**config.mk**
```make
export PLATFORM = asap7
export DESIGN_NAME = sequential_multiplier
export DESIGN_NICKNAME = d
export VERILOG_FILES = /design/src/rtl/sequential_multiplier.sv
export SDC_FILE = /design/constraint.sdc
export NUM_CORES = 1
export LEC_CHECK = 0
export ABC_AREA = 1
export BUFFER_PORTS_ARGS = -buffer_cell BUFx2_ASAP7_75t_R
export CAP_MARGIN = 20
export CORE_UTILIZATION = 45
export CORNER = TC
export CTS_CLUSTER_DIAMETER = 20
export CTS_CLUSTER_SIZE = 28
export DETAILED_ROUTE_END_ITERATION = 16
export GPL_TIMING_DRIVEN = 0
export PLACE_DENSITY = 0.71
export SETUP_SLACK_MARGIN = 50.0
export SLEW_MARGIN = 20
export SYNTH_ARGS = -nofsm -noshare
export SYNTH_HDL_FRONTEND = slang
export SYNTH_SLANG_ARGS = --single-unit
```
**constraint.sdc**
```tcl
# times in ps, capacitances in fF
create_clock -name clk -period 390 [get_ports clk]
set_input_delay 78 -clock clk [delete_from_list [all_inputs] [get_ports clk]]
set_output_delay 78 -clock clk [all_outputs]
set_load 0.5 [all_outputs]
```
**src/rtl/sequential_multiplier.sv**
```systemverilog
// sequential_multiplier: unsigned shift-and-add multiplier, one multiplier bit per clock, 2l-bit product.
// Optional MUL_EARLY_EXIT_EN: finish as soon as no set multiplier bits remain.
module sequential_multiplier #(
   parameter int l = 16
) (
   input  logic           clk,
   input  logic           rst_n,
   input  logic           in_valid,
   output logic           in_ready,
   input  logic [l-1:0]   A,
   input  logic [l-1:0]   B,
   output logic           out_valid,
   input  logic           out_ready,
   output logic [2*l-1:0] Product,
   output logic           Busy
);
   localparam int CW = (l > 1) ? $clog2(l) : 1;
   typedef enum logic [1:0] {IDLE, RUN, DONE} state_t;
   state_t state;
   logic [2*l-1:0] mcand, acc, acc_nxt;
   logic [l-1:0] mplier;
   logic [CW-1:0] cnt;
   logic last;
   assign acc_nxt = mplier[0] ? acc + mcand : acc;
`ifdef MUL_EARLY_EXIT_EN
   // Nothing left to add once the shifted-out multiplier is empty.
   assign last = (cnt == CW'(l - 1)) || ((mplier >> 1) == '0);
`else
   assign last = cnt == CW'(l - 1);
`endif
   assign in_ready = state == IDLE;
   assign Busy = state == RUN;
   always_ff @(posedge clk or negedge rst_n) begin
      if (!rst_n) begin
         state <= IDLE;
         mcand <= '0;
         acc <= '0;
         mplier <= '0;
         cnt <= '0;
         Product <= '0;
         out_valid <= 1'b0;
      end else begin
         case (state)
            IDLE: if (in_valid) begin
               mcand <= {{l{1'b0}}, A};
               mplier <= B;
               acc <= '0;
               cnt <= '0;
               state <= RUN;
            end
            RUN: begin
               acc <= acc_nxt;
               mcand <= mcand << 1;
               mplier <= mplier >> 1;
               cnt <= cnt + CW'(1);
               if (last) begin
                  Product <= acc_nxt;
                  out_valid <= 1'b1;
                  state <= DONE;
               end
            end
            DONE: if (out_ready) begin
               out_valid <= 1'b0;
               state <= IDLE;
            end
            default: state <= IDLE;
         endcase
      end
   end
endmodule

```
### Yosys cells after proc, flatten, opt, wreduce, memory -nomap -nowiden

Index checks and enable logic that the tools add are counted.

| storage, ports and cells | value |
|---|---|
| memories kept | 0 |
| input port bits | 36 |
| memory bits (writable) | 0 |
| flip-flop bits (word level) | 119 |
| latch bits | 0 |
| ROM bits | 0 |
| logic and storage cells | 38 |

| cells by class | value |
|---|---|
| $add $sub $neg | 2 |
| bitwise gates (word level) | 0 |
| multipliers | 0 |
| shift operators | 0 |
| reduce and logical (&&, ||, !) cells | 7 |
| div/mod/pow operators | 0 |
| magnitude comparators | 0 |
| equality and inequality tests | 6 |
| multiplexer cells | 16 |

Operator list:

| kind | number |
|---|---|
| $pmux 32 s2 | 2 |
| $mux 32 | 3 |
| $add 32x32->32 | 1 |
| $pmux 16 s2 | 1 |
| $mux 16 | 1 |
| $pmux 4 s2 | 1 |
| $mux 2 | 3 |
| $pmux 2 s3 | 1 |
| $reduce_and 3->1 | 2 |
| $add 4x1->4 const B | 1 |
| $eq 4x4->1 const B | 1 |
| $mux 4 | 1 |
| $ne 2x2->1 const B | 2 |
| $reduce_and 2->1 | 2 |
| $reduce_bool 2->1 | 2 |
| $eq 2x1->1 const B | 1 |
| $eq 2x2->1 const B | 1 |
| $logic_not 2->1 | 1 |
| $mux 1 | 2 |
| $ne 2x1->1 const B | 1 |
| $pmux 1 s2 | 1 |

### Longest topological paths before layout

| logic depth | value |
|---|---|
| depth after elaboration | 3 |
| mapped depth | 13 |

### Worst setup path after synthesis

OpenSTA, ideal clock, no wires.

| path | value |
|---|---|
| kind | register to register |
| start | register acc[1] |
| end | register acc[22] |
| period minus slack after synthesis | 330.3 ps |
| required time | 361.7 ps |
| path slack | 59.7 ps |
| stages on the path, launching flop included | 13 |
| data arrival time | 302.0 ps |
| cell sequence | DFFASRHQNx1 INVx1 FAx1 INVx1 NAND2x2 NOR2x1 OAI21x1 NOR2x2 NOR2x1 OAI21x1 OAI21x1 OAI21x1 OAI21x1 |

| on the way | value |
|---|---|
| longest elaborated chain between the ends | 3 |

RTL lines:

| element | line | RTL |
|---|---|---|
| from (decl) | 20 | `logic [2*l-1:0] mcand, acc, acc_nxt;` |
| from (signal assigned) | 52 | `acc <= acc_nxt;` |
| $add 32x32->32 | 24 | `assign acc_nxt = mplier[0] ? acc + mcand : acc;` |
| $mux 32 | 24 |  |
| $pmux 32 s2 | 43 | `case (state)` |

No other way between the ends.
A chain may end at the register's enable or synchronous reset.

### Worst setup path after layout

| path | value |
|---|---|
| start | register mcand[0] |
| end | register Product[10] |

| on the way | value |
|---|---|
| longest elaborated chain between the ends | 2 |

RTL lines:

| element | line | RTL |
|---|---|---|
| from (decl) | 20 |  |
| from (signal assigned) | 45 | `mcand <= {{l{1'b0}}, A};` |
| from (signal assigned) | 53 | `mcand <= mcand << 1;` |
| $add 32x32->32 | 24 |  |
| $mux 32 | 24 |  |
| to (signal assigned) | 57 | `Product <= acc_nxt;` |
| to (decl) | 14 | `output logic [2*l-1:0] Product,` |

No other way between the ends.

==> key figures <==
STA
  • Crit share post-route: ~87%
  • Actual slew at the worst max-slew pin: 78.9 ps
  • Final hold slack: approximately 15 ps
  • Final WS setup: 50.8 ps
  • Tmin final: between 300 and 400 ps
  • Post-route setup TNS: 0 ps
  • RSZ-0062 raised after global routing: true
  • Setup violators final: 0
  • Final Hold Violating Endpoints: 0
  • F_max: just under 3 GHz
  • Relative slew margins: 75.3%
  • Worst clock skew: 8.64 ps
  • Max-slew violation count: 0

Global route
  • GR Overflow Total: 0
  • Overall routing resource usage: 9.90%
  • Pin count of the biggest net entering global routing: 39
  • First-pass GRT wire length: roughly 4500 µm
  • Via count of the first global-routing pass: 8,744

Place
  • Post-DP HPWL: 2310 µm
  • Port Buffer Count: 70
  • Dpl cells: 1,336
  • Post-Place Setup Slack: 25.8 ps
  • GP Congestion: 0.606
  • Area post-placement: 147 µm²

Detailed routing
  • Post-Route WL: 2910 µm
  • Wire length per cell: 2.03 µm
  • DRC viols: 0
  • DRT Pass-1 Iters: 4
  • Routed Antenna Nets: 0
  • Top Metal Used: M5
  • Via count: just under 10,000
  • M4 routed WL: 277 µm
  • M2 WL: 1060 µm
  • Number of DRC markers in iteration 0: between 100 and 150
  • Wire length on M3: 1510 µm
  • Via density: 6.85

Clocking
  • Clock network latency to the later pin of the worst-skew pair: ~90 ps
  • Worst-path clk slew: 15 ps
  • H-tree level count: 4
  • Root buffer cell: BUFx4
  • Total CTS buffers: 17
  • Clk sinks: approximately 120
  • Clock Tree Buf Depth: 2
  • CTS tree: done

Logic synthesis
  • FF+latch count, synth: 119
  • Post-Syn Instances: 1,019
  • Yosys warnings: 1
  • Sequential element share of the synthesized area: between 30% and 40%
  • Mapped cell area: 132 µm²
  • Avg Inst Size Synth: 0.130 µm²
  • Count of different cell masters after synthesis: 33

Final layout
  • Area grow syn2layout: 20.1%
  • Final instance area: 159 µm²
  • Multi-input logic area: 77.0 µm²
  • Final std cells w/o fill: 1,432
  • Fin util: 54.6%
  • Layout cell share with drive strength beyond 1: 29.6%
  • Final net count: 1,330
  • # fillers: 1,504
  • ANT cells: 0
  • Reg area: between 40 and 50 µm²

Floorplan
  • Die W: 19.1 µm
  • Num ports: between 70 and 80
  • Core Area: 291 µm²
  • Die Y-Extent: 19.1 µm
  • Row cnt: 63
  • Initial core utilization: 45.5%
  • Die footprint: 367 µm²

Setup path
  • CP endpoint kind: register
  • Worst Reg-to-Reg Cells: 11
  • CP bufs+invs: 1
  • Setup crit start kind: register
  • Crit path max-delay family: compound AO/OA/AOI/OAI gates
  • Crit path max fanout: 3
  • Stages on worst setup path: 11
  • CP Class: reg -> reg
  • Slowest stage delay, CP: about 69 ps
  • Worst path cell trace: NOR2x2 -> FAx1 -> INVx1 -> NAND2x2 -> NOR2x1 -> OAI21x1 -> OAI21x1 -> XOR2x2 -> AOI21x1 -> NOR2x1 -> AO21x1
  • CP Data Required Time: around 460 ps
  • WP data arrival: 405 ps
  • CP max-delay cell: DFFASRHQNx1

Worst hold path
  • Worst hold path type: in -> async

Power and ir drop
  • Power density over the cells: between 20,000 and 25,000 nW/µm²
  • Maximum VDD drop: 6.42 mV
  • Total Power: 3.22 mW
  • P_leak: 118 nW

Run status
  • Outcome: complete, no violations

Run
  • Max Cap Viol: 0
==> cells in the mapped netlist <==
cell type / instances / area share [%]
DFFASRHQNx1: 119 / 34
BUFx2: 39 / 2.1
XOR2x1: 5 / 0.66
AND3x1: 6 / 0.40
OR2x2: 10 / 0.66
XNOR2x1: 6 / 0.79
NOR3x1: 1 / 0.12
AO21x1: 75 / 5.0
NOR2x1: 156 / 10
OR3x1: 1 / 0.066
OA21x2: 34 / 2.6
AO32x1: 22 / 1.9
NOR2x2: 16 / 1.8
AO22x1: 1 / 0.099
BUFx4f: 1 / 0.088
FAx1: 1 / 0.15
BUFx3: 2 / 0.13
NAND2x1: 88 / 5.8
MAJx2: 4 / 0.40
AOI22x1: 1 / 0.11
AND2x2: 22 / 1.5
INVx1: 133 / 4.4
OAI21x1: 71 / 6.3
XOR2x2: 27 / 3.3
TIEHIx1: 1 / 0.033
AO21x2: 3 / 0.23
INVx2: 5 / 0.22
NAND2x2: 13 / 1.4
BUFx6f: 9 / 0.99
XNOR2x2: 25 / 3.0
NAND3x1: 7 / 0.85
OAI22x1: 17 / 1.9
AOI21x1: 98 / 8.6
==> cells in the final DEF (no fill, tap or decap), types with 34 or more instances in the layout <==
master,synthesis,final
TIEHIx1,1,119
AOI21x1,98,98
OAI21x1,71,71
AO21x1,75,75
DFFASRHQNx1,119,119
INVx1,133,131
NAND2x1,88,87
OA21x2,34,34
NOR2x1,156,151
BUFx2,39,108
BUFx3,2,61
==> worst reg2reg max path, stage delays in order, from the launching register on <==
cell and delay (ps):
DFFASRHQNx1 69, NOR2x2 19, FAx1 23, INVx1 23, NAND2x2 20, NOR2x1 15, OAI21x1 31, OAI21x1 28
XOR2x2 41, AOI21x1 17, NOR2x1 16, AO21x1 19
==> flip-flops by register name, summed over array words and instances, names as in the netlist <==
name and count:
acc 32, state 2, mcand 32, Product 32, out_valid 1, cnt 4
mplier 16
==> kinds of logic after synthesis <==
kind of cell             synth area share [%]
other                                  0.0331
buffers and inverters                    7.98
AND/OR/NAND/NOR                          22.9
flip-flops                               34.1
XOR/XNOR                                 7.76
adder cells (fa/ha/maj)                 0.551
AO/OA/AOI/OAI                            26.7
==> worst paths after layout <==
| path | end | from | slack (ps) |
|---|---|---|---|
| setup / recovery | Product[10]$_DFFE_PN0P_ | mcand[0]$_DFFE_PN0P_ | 51 |
| hold / removal | Product[10]$_DFFE_PN0P_ | rst_n | 15 |
| setup reg to reg | Product[10]$_DFFE_PN0P_ | mcand[0]$_DFFE_PN0P_ | 51 |
| hold reg to reg | out_valid$_DFFE_PN0P_ | out_valid$_DFFE_PN0P_ | 58 |
| max in group asynchronous | Product[24]$_DFFE_PN0P_ | rst_n | 230 |
| min in group clk | mcand[0]$_DFFE_PN0P_ | A[0] | 15 |
==> timing repair <==
action | CTS | global route
setup endpoints to repair | 27 | 35
pin swaps | 2 | 22
hold buffers | 1 | 0
endpoints found under the hold margin | 19 | 0
setup buffers | 20 | 43
resized for setup | 5 | 5
==> routing by layer <==
metal / vias to the layer above / track usage, %
M7: - / 0
M6: 0 / 0
M5: 0 / 2.13
M4: 68 / 2.45
M3: 555 / 20.8
M2: 5492 / 22.8
M1: 3692 / -
==> power by group <==
part / internal, mW / switching [mW] / leakage (nW)
logic: 0.931 / 1.19 / 91.4
clock network: 0.227 / 0.172 / 7.24
registers: 0.567 / 0.129 / 19.5
total: 1.72 / 1.49 / 118
==> cell type report <==
class	instances	share of cell area, %
Clock inverter	12	0.816
Clock buffer	20	2.50
Timing Repair Buffer	137	7.57
Multi-Input combinational cell	710	48.4
Tie cell	119	3.27
Buffer	51	2.84
Inverter	138	3.86
Tap cell	126	2.31
Sequential cell	119	28.4
Note: power is estimated with default switching activity, not from simulation.
